[src/rtl/scroll_pkg.sv]
// Shared constants for the scrolling test-pattern engine.
// Mode encodings and default widths.
package scroll_pkg;

  localparam int CW_DEF      = 10;
  localparam int SPEED_W_DEF = 4;

  typedef enum logic [1:0] {
    MODE_STRIPES = 2'd0,
    MODE_CHECKER = 2'd1,
    MODE_DIAG    = 2'd2,
    MODE_BARS    = 2'd3
  } mode_e;

endpackage

[src/rtl/sync_edge_detect.sv]
// Registers a sync line and flags entry into its asserted level.
// Register resets to the idle level so no edge fires out of reset.
module sync_edge_detect #(
  parameter bit ACTIVE_LOW = 1'b1
) (
  input  logic clk,
  input  logic rst_n,
  input  logic sig,
  output logic sig_q,
  output logic tick
);

  localparam logic IDLE = ACTIVE_LOW ? 1'b1 : 1'b0;

  // Previous-cycle copy of the sync line
  always_ff @(posedge clk or negedge rst_n) begin
    if (!rst_n) sig_q <= IDLE;
    else        sig_q <= sig;
  end

  assign tick = (sig != IDLE) && (sig_q == IDLE);

endmodule

[src/rtl/scroll_pattern_engine.sv]
// Scrolling colour-pattern generator, one offset step per frame.
// Optional: SCROLL_AUTO_CYCLE_EN rotates the mode every AUTO_FRAMES frames.
module scroll_pattern_engine
  import scroll_pkg::*;
#(
  parameter int CW               = CW_DEF,
  parameter int SPEED_W          = SPEED_W_DEF,
  parameter int VSYNC_ACTIVE_LOW = 1,
  parameter int AUTO_FRAMES      = 256
) (
  input  logic               clk,
  input  logic               rst_n,
  input  logic               hsync_in,
  input  logic               vsync_in,
  input  logic               active_in,
  input  logic [9:0]         pix_x,
  input  logic [9:0]         pix_y,
  input  logic [1:0]         mode_sel,
  input  logic [SPEED_W-1:0] speed,
  input  logic               dir,
  input  logic               pause,
  output logic [1:0]         r,
  output logic [1:0]         g,
  output logic [1:0]         b,
  output logic               hsync_out,
  output logic               vsync_out,
  output logic               frame_tick,
  output logic [1:0]         mode_out
);

  localparam bit    ALOW = (VSYNC_ACTIVE_LOW != 0);
  localparam logic  IDLE = ALOW ? 1'b1 : 1'b0;

  if (CW < 10) begin : g_bad_cw
    $error("CW must be at least 10");
  end
  if (AUTO_FRAMES < 1) begin : g_bad_af
    $error("AUTO_FRAMES must be at least 1");
  end

  logic          tick;
  logic [CW-1:0] offset;
  mode_e         mode;
  logic [9:0]    mx;
  logic [9:0]    d;
  logic [5:0]    rgb_n;

  sync_edge_detect #(
    .ACTIVE_LOW(ALOW)
  ) u_vs_edge (
    .clk  (clk),
    .rst_n(rst_n),
    .sig  (vsync_in),
    .sig_q(vsync_out),
    .tick (tick)
  );

  assign mode_out = mode;
  assign mx = pix_x + offset[9:0];
  assign d  = mx + pix_y;

  // Pixel colour for the current mode and offset
  always_comb begin
    rgb_n = '0;
    unique case (1'b1)
      (mode == MODE_STRIPES):
        rgb_n = {mx[5], pix_y[2], mx[6], pix_y[2],
                 mx[7], pix_y[5]};
      (mode == MODE_CHECKER):
        rgb_n = {6{mx[5] ^ pix_y[5]}};
      (mode == MODE_DIAG):
        rgb_n = {d[6:5], d[7:6], d[8:7]};
      (mode == MODE_BARS):
        rgb_n = {mx[9:8], pix_y[8:7], offset[7:6]};
    endcase
    if (!active_in) rgb_n = '0;
  end

  // Colour and hsync pipeline, one cycle
  always_ff @(posedge clk or negedge rst_n) begin
    if (!rst_n) begin
      {r, g, b} <= '0;
      hsync_out <= IDLE;
    end else begin
      {r, g, b} <= rgb_n;
      hsync_out <= hsync_in;
    end
  end

  // Per-frame offset step and tick pulse
  always_ff @(posedge clk or negedge rst_n) begin
    if (!rst_n) begin
      offset     <= '0;
      frame_tick <= 1'b0;
    end else begin
      frame_tick <= tick;
      if (tick && !pause) begin
        if (dir) offset <= offset - CW'(speed);
        else     offset <= offset + CW'(speed);
      end
    end
  end

`ifdef SCROLL_AUTO_CYCLE_EN
  localparam int AW = $clog2(AUTO_FRAMES + 1);
  logic [AW-1:0] frame_cnt;

  // Mode rotates after AUTO_FRAMES ticks
  always_ff @(posedge clk or negedge rst_n) begin
    if (!rst_n) begin
      frame_cnt <= '0;
      mode      <= MODE_STRIPES;
    end else if (tick) begin
      if (frame_cnt == AW'(AUTO_FRAMES - 1)) begin
        frame_cnt <= '0;
        mode      <= mode_e'(mode + 2'd1);
      end else begin
        frame_cnt <= frame_cnt + 1'b1;
      end
    end
  end
`else
  // Mode follows mode_sel, latched once per frame
  always_ff @(posedge clk or negedge rst_n) begin
    if (!rst_n)    mode <= MODE_STRIPES;
    else if (tick) mode <= mode_e'(mode_sel);
  end
`endif

endmodule

[config.mk]
export PLATFORM = asap7
export DESIGN_NAME = scroll_pattern_engine
export DESIGN_NICKNAME = d
export VERILOG_FILES = /design/src/rtl/scroll_pkg.sv /design/src/rtl/sync_edge_detect.sv /design/src/rtl/scroll_pattern_engine.sv
export SDC_FILE = /design/constraint.sdc
export NUM_CORES = 1
export LEC_CHECK = 0
export ABC_CLOCK_PERIOD_IN_PS = 670
export BUFFER_PORTS_ARGS = -buffer_cell BUFx2_ASAP7_75t_R
export CORE_UTILIZATION = 30
export CORNER = BC
export DETAILED_ROUTE_END_ITERATION = 12
export PLACE_DENSITY = 0.54
export SLEW_MARGIN = 10
export SYNTH_ARGS = -nofsm -noshare
export SYNTH_HDL_FRONTEND = slang
export SYNTH_HIERARCHICAL = 1
export SYNTH_MINIMUM_KEEP_SIZE = 0
export SYNTH_SLANG_ARGS = --single-unit
[constraint.sdc]
# times in ps, capacitances in fF
create_clock -name clk -period 670 [get_ports clk]
set_input_delay 67 -clock clk [delete_from_list [all_inputs] [get_ports clk]]
set_output_delay 67 -clock clk [all_outputs]
set_load 5 [all_outputs]
== After elaboration in Yosys (flattened, before gate mapping) ==
Index checks and enable logic that the tools add are counted.

* Logic and storage cells: 24
* Register bits: 21
* Bits of input ports: 33
* Output and inout bits: 11

* Mux-type cells: 3
* Reduce and logical (&&, ||, !) cells: 4
* Bitwise logic cells: 2
* Equality and inequality tests: 3
* Add/sub/neg operators: 4

{| class="wikitable"
|+ Operators by type and width
! cell !! count
|-
| $pmux 6 s4 || 1
|-
| $add 10x10->10 || 1
|-
| $add 10x4->10 || 1
|-
| $mux 10 || 1
|-
| $sub 10x4->10 || 1
|-
| $add 9x9->9 || 1
|-
| $mux 6 || 1
|-
| $eq 2x2->1 const B || 2
|-
| $eq 2x1->1 const B || 1
|-
| $logic_and 1x1->1 || 2
|-
| $logic_not 2->1 || 1
|-
| $logic_not 1->1 || 1
|-
| $not 1->1 || 1
|-
| $xor 1x1->1 || 1
|}

== Depth between registers and ports, before layout ==
Gate-level depths: netlist (run 1).

* Word-level depth: 4
* Mapped depth: 13
* Mapped depth without buffers: 13

== Hierarchy ==
The synthesis (run 1) kept the hierarchy.

{| class="wikitable"
|+ By module, submodules not included
! module !! cells each !! instances !! area each (um^2)
|-
| scroll_pattern_engine || 252 || 1 || 32.266
|-
| sync_edge_detect || 4 || 1 || 0.554
|}

== Worst setup path after synthesis (run 1) ==
OpenSTA, ideal clock, no wires.

* Path kind: register to register
* Start point: register offset[0]
* End point: register g[1]
* Cell stages (with the launch flop): 14
* Setup slack: 354.7 ps
* Arrival time: 300.5 ps
* Period minus slack after synthesis: 315.3 ps
* Path buffers: 0
* Setup time: 14.8 ps
* Cells stage by stage: DFFASRHQNx1 > INVx2 > AND2x2 > FAx1 > INVx1 > MAJx2 > AO221x1 > AND4x1 > OA33x2 > OA21x2 > AO32x1 > OA211x2 > NAND2x1 > OA211x2

* Word-level cells in the longest chain between the ends: 4
* Elaborated cells between the ends (all ways): 5
* Those cells by class: add/sub: 2; mux: 2; bitwise: 1

{| class="wikitable"
|+ Ends and longest elaborated chain
! item !! line !! RTL
|-
| start, declared || scroll_pattern_engine.sv:42 || <nowiki>logic [CW-1:0] offset;</nowiki>
|-
| start signal, assigned || scroll_pattern_engine.sv:98 || <nowiki>if (dir) offset <= offset - CW'(speed);</nowiki>
|-
| start signal, assigned || scroll_pattern_engine.sv:99 || <nowiki>else offset <= offset + CW'(speed);</nowiki>
|-
| $add 10x10->10 * || scroll_pattern_engine.sv:59 || <nowiki>assign mx = pix_x + offset[9:0];</nowiki>
|-
| $add 9x9->9 or $xor 1x1->1 (tied branches) || scroll_pattern_engine.sv:60, scroll_pattern_engine.sv:70 ||
|-
| $pmux 6 s4 * || scroll_pattern_engine.sv:65 || <nowiki>unique case (1'b1)</nowiki>
|-
| $mux 6 * || scroll_pattern_engine.sv:76 || <nowiki>if (!active_in) rgb_n = '0;</nowiki>
|-
| named net rgb_n[3] || scroll_pattern_engine.sv:46 || <nowiki>logic [5:0] rgb_n;</nowiki>
|-
| end signal, assigned || scroll_pattern_engine.sv:85 || <nowiki>{r, g, b} <= rgb_n;</nowiki>
|-
| end, declared || scroll_pattern_engine.sv:23 || <nowiki>output logic [1:0] g,</nowiki>
|}

The timed path passes the listed nets; every way through them passes the cells marked *.
A chain may end at the register's enable or synchronous reset.

== Worst setup path after layout (run 1) ==
Ends and elaborated chain as after synthesis.

==> results of run 1 <==
## cell usage in the layout, fill, tap and decap left out, types with 2 or more instances in the layout
cell and count:
XOR2x2_ASAP7_75t_R 6, OA21x2_ASAP7_75t_R 18, FAx1_ASAP7_75t_R 4, OR4x1_ASAP7_75t_R 4
OA211x2_ASAP7_75t_R 8, AND2x2_ASAP7_75t_R 15, AOI22x1_ASAP7_75t_R 2, MAJx2_ASAP7_75t_R 14
AND4x1_ASAP7_75t_R 4, DFFASRHQNx1_ASAP7_75t_R 21, AOI21x1_ASAP7_75t_R 3, NAND3x1_ASAP7_75t_R 3
TIEHIx1_ASAP7_75t_R 21, INVx2_ASAP7_75t_R 3, OAI21x1_ASAP7_75t_R 6, OR3x4_ASAP7_75t_R 2
NAND2x1_ASAP7_75t_R 21, AO221x1_ASAP7_75t_R 4, NOR2x1_ASAP7_75t_R 10, AO21x1_ASAP7_75t_R 6
BUFx2_ASAP7_75t_R 45, AND3x1_ASAP7_75t_R 8, INVx1_ASAP7_75t_R 35, OR3x1_ASAP7_75t_R 8
XNOR2x2_ASAP7_75t_R 26
## state kept, by name, indices dropped and copies added (netlist names)
name / count
frame_tick: 1
mode_out: 2
u_vs_edge/sig_q: 1
r: 2
b: 2
hsync_out: 1
g: 2
offset: 10
## kinds of logic after synthesis
group / count (synthesis) / share of synthesized area [%]
AO/OA/AOI/OAI: 57 / 21.3
XOR/XNOR: 32 / 15.6
adder cells (fa/ha/maj): 18 / 8.09
buffers and inverters: 46 / 7.42
flip-flops: 21 / 24.3
other: 2 / 0.267
AND/OR/NAND/NOR: 80 / 23.1
## where the power goes
group,internal (mW),switching (mW),total (mW)
logic,0.190,0.155,0.346
registers,0.0679,0.0310,0.0989
clock network,0.0162,0.0156,0.0318
## cell type report
| class | count | area, sq um |
|---|---|---|
| Sequential cell | 21 | 7.96 |
| Tie cell | 21 | 0.919 |
| Tap cell | 76 | 2.22 |
| Inverter | 38 | 1.71 |
| Multi-Input combinational cell | 187 | 22.3 |
| Fill cell | 551 | 68.3 |
| Timing Repair Buffer | 42 | 3.06 |
| Clock buffer | 4 | 0.452 |
## layer usage
layer,vias to the layer above,part of all wire (%)
M1,950,-
M2,1250,41
M3,78,46
M4,19,8.5
M5,0,4.1
M6,0,0
M7,-,0
## worst max-delay path by stage
stage	startpoint	end	slack [ps]	depth (start not counted)
after floorplan	offset[0]$_DFFE_PN0P_	g[1]$_DFF_PN0_	355	13
after global placement	pix_x[0]	b[0]$_DFF_PN0_	327	13
after detailed placement	pix_x[0]	g[1]$_DFF_PN0_	326	13
after CTS	offset[0]$_DFFE_PN0P_	g[1]$_DFF_PN0_	337	13
after global routing	offset[0]$_DFFE_PN0P_	b[0]$_DFF_PN0_	327	13
final	offset[0]$_DFFE_PN0P_	g[1]$_DFF_PN0_	338	13
## per-stage QoR
stage               instances  area [sq um]  utilization [%]  worst slack [ps]  hold WS (ps)
floorplan                 275          33.7                -               355          40.0
detailed placement        385          38.2             35.7               326          53.9
global route              389          38.7             36.1               327          24.6
CTS                       389          38.7             36.1               337          26.1
finish                    389          38.7             36.1               338          27.1
global placement          385          38.2             35.7               327          53.4
==> results list, run 1 <==
* Total power density per cell area: 12300 nW/um^2
- Depth of the CTS H-tree: 1
- The critical path contains buffers and inverters numbering 2 combined.
- Post-CTS resize count: 0
* Clock tree root driver cell: BUFx2_ASAP7_75t_R
* Area overhead of the layout relative to synthesis: 17.8%
* Worst Hold Path Cells: 1
- Class of the worst hold path: in -> reg
- CTS max path bufs: 2
- Final worst path period share: 49.6%
- For this run, asynchronously set or reset flops after synthesis account for 100%.
- Cell at the slowest stage of the critical path: DFFASRHQNx1_ASAP7_75t_R
- The total count of hold-check failures in the final report is 0.
- The number of antenna diodes in the final layout is 0.
- Summing the sequential cell areas from Yosys gives 24.3% of the chip area.
- Synthesis inferred 21 register bits.
- Routed length on M4: 50 um
- Yosys Warn Count: 33
- The kind of cell with the highest combined delay along the critical path is compound AO/OA/AOI/OAI gates.
- Traced cell by cell, the critical path runs through INVx2, AND2x2, FAx1, INVx1, MAJx2, AO221x1, AND4x1, OA33x2, OA21x2, AO32x1, OA211x2, NAND2x1, OA211x2.
* Drc violations: 0
- In this run the mean area of a mapped cell was 0.128 sq um.
* Type of the worst setup path: reg -> reg
- The worst pin sits at a relative slew slack of 70.8%.
- M2 is the most crowded layer.
- Nature of the critical path startpoint: flip-flop
- Global-route wire length before repair: 963 um
- Top-count cell post-synth: INVx1_ASAP7_75t_R
- Overall power: 476 uW
- At the pin with the least slew margin, the transition time is 93.4 ps.
* Floorplan Core Area: 107 sq um
- Once detail routing completed, the nets flagged for antenna violations numbered 0.
* Max Cap Violations: 0
- GR Layer Usage M4: 1.88%
* Detail Route M3 WL: 271 um
- IR analysis of the VDD net gives a maximum drop of 3.08 mV.
* M2 track demand over resource in global routing: 10.6%
- In this run, CTS created clock tree buffers numbering 3.
- FF-to-FF setup slack: 338 ps
- Global routing finished with a remaining overflow of 0.
- Share of layout cells above drive strength 1: 46.6%
- Total wirelength of the detailed-routed design: 585 um
- After layout, the minimum clock period comes to 332 ps.
* Crit Reg-Reg Startpoint: offset[0]$_DFFE_PN0P_
- Data required time of the critical path: 694 ps
- Critical Path Fanout Max: 4
- For the worst-skew pair, the clock arrives at the later sink with an insertion delay of 35 ps.
- Counting every instance in the synthesized netlist gives 256.
- Total standard cell area after synthesis: 32.8 sq um
* Total routing usage reported by global routing: 4.73%
* Biggest area consumer among synthesized cells: DFFASRHQNx1_ASAP7_75t_R
* Setup repair after global routing missed its margin: no
* Post-Route Setup TNS: 0 ps
* Largest net degree at the start of global routing: 22
* Main area contributors after synthesis: DFFASRHQNx1_ASAP7_75t_R (24%), XNOR2x2_ASAP7_75t_R (13%), MAJx2_ASAP7_75t_R (5.6%), NAND2x1_ASAP7_75t_R (5.6%), OA21x2_ASAP7_75t_R (5.6%)
- Across all layers, the routed design uses 2297 vias.
- Most used DFF post-synth: DFFASRHQNx1_ASAP7_75t_R
- The largest single stage delay on the critical path is 60 ps.
- Among the stages of the critical path, the cell type that occurs most often is OA211x2_ASAP7_75t_R.
* Count of boundary I/O pins: 44
* Global-route M3 utilization: 9.43%
- The startpoint identified for the worst hold timing path is hsync_in.
- After detailed routing, the wire length on M2 is 238 um.
- Vias per inst: 5.90
- For this configuration, the core starts out at a cell density of 30.7%.
- Leading post-synthesis cells by instance count: INVx1_ASAP7_75t_R (35), XNOR2x2_ASAP7_75t_R (26), DFFASRHQNx1_ASAP7_75t_R (21), NAND2x1_ASAP7_75t_R (21), OA21x2_ASAP7_75t_R (18)
* Count of endpoints failing setup in the final report: 0
- The die covers 155 sq um.
* Yosys cell types: 43
- Hold repair after CTS inserted 0 buffers.
- Placement Rows: 38
- Die height: 12.5 um
- Routability-driven placement finished with a final weighted congestion of 0.511.
- Input and output buffers added on the ports amount to 42.
* Average detailed-routed wire length per instance: 1.50 um
- In this run the static leakage power is 22.6 nW.
- After clock tree synthesis, the setup repair step added 0 buffers.
- The path with the worst hold slack has its endpoint at hsync_out$_DFF_PN1_.
- STA puts the critical path data arrival time at 356 ps.
- The die is 12.5 um wide.
* Final setup skew: 2.75 ps
- Endpoint type of the worst setup path: flip-flop
- Outcome: complete, no violations
* TritonCTS clock tree: done
* Clock tree sinks: 21
* Number of max-slew violations in the final report: 0
- Number of nets at the end of the flow: 351
- The number of global-route vias before repair is 2234.
- Before antenna repair, the detailed router went through 2 iterations.
- Derived from the worst setup path, the maximum achievable clock frequency is 3.01 GHz.
- The share of synthesized area in the top cell type comes to 24.3%.
- Detailed Route Iter0 Violations: 80
* Terminus of the critical flop-to-flop path: g[1]$_DFF_PN0_
- Counting cells, the worst reg-to-reg path comes to 13.
- Clock slew seen by the registers of the worst setup and hold paths: 29 ps
* Dpl hpwl: 499 um
(Power assumes the default switching activity.)
==> run 2, diff against run 1 <==
--- a/config.mk
+++ b/config.mk
@@ -5,12 +5,12 @@
 export SDC_FILE = /design/constraint.sdc
 export NUM_CORES = 1
 export LEC_CHECK = 0
-export ABC_CLOCK_PERIOD_IN_PS = 670
+export ABC_CLOCK_PERIOD_IN_PS = 295
 export BUFFER_PORTS_ARGS = -buffer_cell BUFx2_ASAP7_75t_R
 export CORE_UTILIZATION = 30
 export CORNER = BC
 export DETAILED_ROUTE_END_ITERATION = 12
-export PLACE_DENSITY = 0.54
+export PLACE_DENSITY = 0.55
 export SLEW_MARGIN = 10
 export SYNTH_ARGS = -nofsm -noshare
 export SYNTH_HDL_FRONTEND = slang
==> constraint.sdc (replaced) <==
# times in ps, capacitances in fF
create_clock -name clk -period 295 [get_ports clk]
set_input_delay 29.5 -clock clk [delete_from_list [all_inputs] [get_ports clk]]
set_output_delay 29.5 -clock clk [all_outputs]
set_load 5 [all_outputs]
==> results list, run 2 (synthesized netlist as in run 1, its figures left out) <==
- Total power density per cell area: 28300 nW/um^2 (+130%)
* Worst Hold Path Cells: 2 (+1)
- The worst setup path is of the reg -> reg kind.
* Total routing usage reported by global routing: 5.00% (+0.26 points)
- Time the final worst path needs with I/O delays and setup: 301 ps (-31.0 ps)
- The M3 routing resource usage after global routing came to 10.7% (+1.3 points).
- The number of nets with antenna violations after detailed routing came to 0 (unchanged).
- The row count came to 38 (unchanged).
- Clock tree sinks: 21 (unchanged)
- The final critical-path share of the clock period came to 102% (+53 points).
* Commonest non-fill, non-tap cell in the layout: BUFx2_ASAP7_75t_R
* M2 track demand over resource in global routing: 10.7% (+0.039 points)
- CTS max path bufs: 2 (unchanged)
* Most prevalent standard cell on the critical path: OA211x2_ASAP7_75t_R
* Arrival time of the worst setup path: 325 ps (-31 ps)
- Cells along the critical path: INVx2, AND2x4, FAx1, INVx1, MAJx2, AO221x1, AND4x1, OA33x2, OA21x2, AO32x1, OA211x2, NAND2x1, OA211x2
- Max Cap Violations: 0 (unchanged)
- The clock skew is 3.46 ps (+0.706 ps).
- Clock latency of the later-clocked register in the worst-skew pair: 36 ps (about the same)
* Crit Reg-Reg Startpoint: offset[0]$_DFFE_PN0P_
- The count of buffers inserted at the top-level ports came to 42 (unchanged).
- The level count of the clock H-tree is 1 (unchanged).
- The DRC violation count after routing was 0 (unchanged).
- Post-Route Setup TNS: -16.4 ps (-16.4 ps)
- Placer's final routability congestion estimate: 0.525 (+2.8%)
- The antenna cell count was 0 (unchanged).
- TritonCTS buffer count: 3 (unchanged)
- Initial core utilization: 30.7% (unchanged)
- The pin slew with the least headroom to its limit is 76.5 ps (-16.9 ps).
- STA classifies the critical path startpoint as a flip-flop.
- Launch instance of the worst min-delay path: mode_sel[1]
- The M4 demand-to-capacity share in global routing was 1.73% (-0.16 points).
- The standby leakage power was 24.5 nW (+8.3%).
* Critical Path Fanout Max: 3 (-1)
- After global routing, the most crowded layer is M3.
- Global-route wire length before repair: 1020 um (+5.7%)
- The worst setup slack for register-to-register paths came to -6 ps (-344 ps).
- The number of pins with negative max-slew slack in the final report is 0 (unchanged).
- Remaining global-route overflow: 0 (unchanged)
- Outcome: finished with violations
* Vias per inst: 5.87 (-0.52%)
* Clock slew seen by the registers of the worst setup and hold paths: 30 ps (about the same)
- Failing checks: setup timing
- The maximum number of pins on one net before global-route repair came to 22 (unchanged).
- Data required time of the critical path: 319 ps (-375 ps)
- The final worst slack came to -6.24 ps (-344 ps).
- The total number of vias came to 2432 (+5.9%).
- Share of layout cells above drive strength 1: 51.2% (+4.5 points)
- Initial DRT Pass Iterations: 2 (unchanged)
* Dpl hpwl: 531 um (+6.3%)
* Overall power: 1.16 mW (+140%)
- The root buffer cell chosen for the clock tree is BUFx2_ASAP7_75t_R.
- Peak supply drop: 6.19 mV (+100%)
- The flip-flop count of the largest register after layout came to 10 (unchanged).
- offset holds more flip-flops than any other register.
- The largest individual stage delay along the critical path comes from the cell DFFASRHQNx1_ASAP7_75t_R.
- Register Area: 7.96 sq um (unchanged)
- The final setup violation count was 3 (+3).
- For hold timing, the worst endpoint is mode_out[1]$_DFFE_PN0P_.
- Setup repair after global routing missed its margin: yes
- STA classifies the critical path endpoint as a flip-flop.
- Die X-Extent: 12.5 um (unchanged)
* Worst-case headroom to the max-slew limit: 76.1% (+5.3 points)
- Area taken by multi-input logic gates: 22.5 sq um (+0.78%)
* Hold slack: 1.13 ps (-25.9 ps)
- The critical path starts at offset[0]$_DFFE_PN0P_.
- R2R depth: 13 (unchanged)
* Detailed Route Iter0 Violations: 46 (-43%)
- Class of the worst hold path: in -> reg
- Area overhead of the layout relative to synthesis: 24.8%
- Count of boundary I/O pins: 44 (unchanged)
- TritonCTS built the clock tree.
- The overall die area is 155 sq um (unchanged).
* Fillers: 542 (-1.6%)
- The vertical die dimension is 12.5 um (unchanged).
- The area of the core was 107 sq um (unchanged).
* Total wirelength of the detailed-routed design: 624 um (+6.7%)
* Terminus of the critical flop-to-flop path: g[1]$_DFF_PN0_
- The number of global-route vias before repair is 2381 (+6.6%).
- Average detailed-routed wire length per instance: 1.51 um (+0.23%)
* Slowest Stage Delay on Critical Path: 49 ps (-10 ps)
- The post-layout net count was 376 (+7.1%).
- The total count of hold-check failures in the final report is 0 (unchanged).
* Fmax achieved: 3.32 GHz (+10%)
- The end-of-flow core utilization was 38.3% (+2.2 points).
- In the layout the commonest cells are BUFx2_ASAP7_75t_R (49), INVx1_ASAP7_75t_R (35), XNOR2x2_ASAP7_75t_R (26).
==> run 2: cell count changes in the layout (fill, tap and decap cells not counted), sizes merged <==
cell  change
BUF      +25
==> run 2: final cells by class <==
| class | instances | area share, % |
|---|---|---|
| clock buffer | 4 | 1.10 |
| inverter | 38 | 4.17 |
| multi-input combinational | 187 | 55.0 |
| sequential | 21 | 19.4 |
| tap | 76 | 5.41 |
| tie | 21 | 2.24 |
| timing repair buffer | 67 | 12.7 |
==> run 2: worst max-delay path, delay by kind of cell, from the launching register on <==
| family | cells | cell delay [ps] |
|---|---|---|
| AO/OA/AOI/OAI | 6 | 135 |
| flip-flops | 1 | 49 |
| AND/OR/NAND/NOR | 3 | 45 |
| adder cells (fa/ha/maj) | 2 | 42 |
| buffers and inverters | 2 | 17 |
==> run 2: what timing repair did <==
| item | CTS | global route |
|---|---|---|
| pin swaps | 5 | 5 |
| hold buffers | 3 | 1 |
| setup buffers | 0 | 2 |
| setup endpoints to repair | 3 | 6 |
| endpoints found under the hold margin | 11 | 1 |
| resized for setup | 0 | 2 |
==> run 2: worst max path at each step <==
stage / endpoint / cells past startpoint / slack, ps
floorplan: g[1]$_DFF_PN0_ / 13 / -13
global placement: b[0]$_DFF_PN0_ / 13 / -6
detailed placement: g[1]$_DFF_PN0_ / 13 / -7
CTS: g[1]$_DFF_PN0_ / 13 / -7
global route: g[1]$_DFF_PN0_ / 13 / -18
finish: g[1]$_DFF_PN0_ / 13 / -6
==> run 2: where the power goes <==
group / internal (mW) / switching, mW / total, mW
clock: 0.0369 / 0.0359 / 0.0728
sequential: 0.154 / 0.0325 / 0.187
combinational: 0.489 / 0.409 / 0.898
==> run 2: metrics by stage <==
| step | worst slack (ps) | instance area (sq um) | std cells |
|---|---|---|---|
| finish | -6.24 | 41.0 | 414 |
| global route | -17.5 | 41.0 | 414 |
| CTS | -6.64 | 40.6 | 411 |
| detailed placement | -7.06 | 39.9 | 404 |
| global placement | -6.27 | 39.9 | 404 |
| floorplan | -13.2 | 33.7 | 275 |
==> run 2: routing by layer <==
metal	vias up	wire length (um)
M1	1000	-
M2	1354	248
M3	61	310
M4	17	44
M5	0	20
M6	0	0
M7	-	0
==> run 3, diff against run 2 <==
--- a/config.mk
+++ b/config.mk
@@ -6,11 +6,12 @@
 export NUM_CORES = 1
 export LEC_CHECK = 0
 export ABC_CLOCK_PERIOD_IN_PS = 295
-export BUFFER_PORTS_ARGS = -buffer_cell BUFx2_ASAP7_75t_R
 export CORE_UTILIZATION = 30
 export CORNER = BC
 export DETAILED_ROUTE_END_ITERATION = 12
-export PLACE_DENSITY = 0.55
+export DONT_BUFFER_PORTS = 1
+export PLACE_DENSITY = 0.52
+export SKIP_LAST_GASP = 1
 export SLEW_MARGIN = 10
 export SYNTH_ARGS = -nofsm -noshare
 export SYNTH_HDL_FRONTEND = slang
==> results list, run 3 (synthesized netlist as in run 1, its figures left out) <==
* Outcome: finished with violations
- Failing checks: setup timing
- The level count of the clock H-tree is 1 (unchanged).
* Final worst setup slack: -8.88 ps (-2.64 ps)
- Count of boundary I/O pins: 44 (unchanged)
- Fmax achieved: 3.29 GHz (-0.87%)
* Nature of the critical path startpoint: flip-flop
- Placed cells: 359 (-11%)
- Worst Hold Path Cells: 2 (unchanged)
- Time the final worst path needs with I/O delays and setup: 304 ps (+2.64 ps)
- The global-route wire length before repair is 982 um (-3.5%).
* TritonCTS clock tree: done
- Hold slack: 2.55 ps (+1.42 ps)
- Arrival time of the worst setup path: 329 ps (+4 ps)
- The total length of routed M4 wires came to 62 um (+41%).
- Type of the worst setup path: reg -> reg
- Leakage: 23.0 nW (-6.2%)
- The final wirelength came to 605 um (-3.0%).
- Critical Path Fanout Max: 3 (unchanged)
* Clock latency of the later-clocked register in the worst-skew pair: 36 ps (about the same)
- Overall power: 1.14 mW (-1.2%)
* Post-route antenna net violation count: 0 (unchanged)
* Peak supply drop: 6.49 mV (+4.9%)
* Share of layout cells above drive strength 1: 45.4% (-5.8 points)
* Commonest non-fill, non-tap cell in the layout: INVx1_ASAP7_75t_R
* Max Cap Violations: 0 (unchanged)
- Fillers: 551 (+1.7%)
- The root buffer cell chosen for the clock tree is BUFx2_ASAP7_75t_R.
- Final worst path period share: 103% (+0.89 points)
- The worst hold path belongs to the class in -> reg.
* Endpoint type of the worst setup path: flip-flop
- Setup repair after global routing missed its margin: yes
* Placement Rows: 38 (unchanged)
- Final Hold Vio Count: 0 (unchanged)
- The pin slew with the least headroom to its limit was 73.7 ps (-2.85 ps).
- Number of flip-flops under the largest register name: 10 (unchanged)
- The average routed wire per standard cell is 1.60 um (+6.2%).
* R2R depth: 13 (unchanged)
- The final setup violation count was 3 (unchanged).
- The clock skew was 2.82 ps (-0.639 ps).
- The sum of routed wire segments on M2 is 229 um (-7.7%).
* Overall via count from detail_route: 2240 (-7.9%)
- The overall die area is 155 sq um (unchanged).
- Initial DRT Pass Iterations: 4 (+2)
- Number of nets at the end of the flow: 340 (-9.6%)
- The count of buffers inserted at the top-level ports was 0 (-100%).
* Top routing layer in use: M5
- The total power divided by cell area was 29800 nW/um^2 (+5.5%).
* Area overhead of the layout relative to synthesis: 16.8%
- The total global routing overflow came to 0 (unchanged).
* Number of max-slew violations in the final report: 0 (unchanged)
- The DRC violation count after routing came to 0 (unchanged).
- Via count of the first global-routing pass: 2185 (-8.2%)
- Detailed Route Iter0 Violations: 88 (+91%)
- The top cell types in the final layout, fill and taps aside, are INVx1_ASAP7_75t_R (35), XNOR2x2_ASAP7_75t_R (26), DFFASRHQNx1_ASAP7_75t_R (21), TIEHIx1_ASAP7_75t_R (21), BUFx3_ASAP7_75t_R (21).
- The number of buffers between clock root and the deepest sink came to 2 (unchanged).
* Initial core utilization: 30.7% (unchanged)
- The area of the core came to 107 sq um (unchanged).
* Largest net degree at the start of global routing: 22 (unchanged)
- Placer's final routability congestion estimate: 0.525 (-0.15%)
- Register ranked first by flip-flop count: offset
- The ratio of routed vias to standard cells was 5.93 (+0.88%).
- TritonCTS buffer count: 3 (unchanged)
- The M3 wirelength from detailed routing is 290 um (-6.5%).
- Die X-Extent: 12.5 um (unchanged)
* Clock slew seen by the registers of the worst setup and hold paths: 29 ps (about the same)
- The count of non-filler cells in the finished layout was 378 (-8.7%).
- Worst-case headroom to the max-slew limit: 77.0% (+0.89 points)
- Dpl hpwl: 515 um (-3.0%)
- Total routing usage reported by global routing: 4.84% (-0.16 points)
* Die height: 12.5 um (unchanged)
- The clock net sink count is 21 (unchanged).
* Data required time of the critical path: 320 ps (about the same)
* Pre-CTS WS: -7.05 ps (+0.0116 ps)
- Antenna Cells: 0 (unchanged)
==> run 3: through the flow <==
step / utilization [%] / cell area, sq um / TNS (ps)
global placement: 34.2 / 36.6 / -16.2
CTS: 35.3 / 37.8 / -20.2
floorplan: - / 33.7 / -36.8
finish: 35.8 / 38.3 / -20.8
global route: 35.8 / 38.3 / -68.6
detailed placement: 34.2 / 36.6 / -16.8
==> run 3: final cells by class <==
cell class	instances	area (sq um)	area share, %
Sequential cell	21	7.96	20.8
Timing Repair Buffer	31	2.57	6.69
Clock buffer	4	0.452	1.18
Tap cell	76	2.22	5.78
Inverter	38	1.71	4.45
Tie cell	21	0.919	2.40
Multi-Input combinational cell	187	22.5	58.7
==> run 3: critical path: stages (launching register included) <==
cell and delay, ps:
DFFASRHQNx1_ASAP7_75t_R 49, INVx2_ASAP7_75t_R 8, AND2x4_ASAP7_75t_R 14, FAx1_ASAP7_75t_R 20, INVx1_ASAP7_75t_R 11, MAJx2_ASAP7_75t_R 23
AO221x1_ASAP7_75t_R 25, AND4x1_ASAP7_75t_R 20, OA33x2_ASAP7_75t_R 26, OA21x2_ASAP7_75t_R 17, AO32x1_ASAP7_75t_R 22, OA211x2_ASAP7_75t_R 26
NAND2x1_ASAP7_75t_R 10, OA211x2_ASAP7_75t_R 20
==> run 3: power breakdown <==
part           switching (mW)  total [mW]  leakage [nW]  internal (mW)
logic                   0.403       0.888          20.2          0.485
registers              0.0300       0.184          2.44          0.154
clock network          0.0346      0.0715         0.359         0.0368
total                   0.467        1.14          23.0          0.676
==> run 3: repair_timing <==
action	in CTS	in global routing
gates resized for setup	0	2
endpoints found under the setup margin	5	6
pin swaps	2	6
hold buffers	9	1
hold endpoints to repair	29	1
setup buffers	1	4
==> run 3: per-layer routing <==
metal | track usage, % | vias up
M4 | 2.57 | 15
M5 | 1.03 | 0
M6 | 0 | 0
M3 | 9.87 | 88
M1 | - | 928
M2 | 10.1 | 1209
M7 | 0 | -
==> run 3: path summary, 6_finish.rpt <==
kind	startpoint	end	slack [ps]
min	mode_sel[1]	mode_out[1]$_DFFE_PN0P_	3
max in group asynchronous	rst_n	u_vs_edge/sig_q$_DFF_PN1_	248
min in group asynchronous	rst_n	b[1]$_DFF_PN0_	9
min reg2reg	offset[9]$_DFFE_PN0P_	offset[9]$_DFFE_PN0P_	55
max	offset[0]$_DFFE_PN0P_	g[1]$_DFF_PN0_	-9
max reg2reg	offset[0]$_DFFE_PN0P_	g[1]$_DFF_PN0_	-9
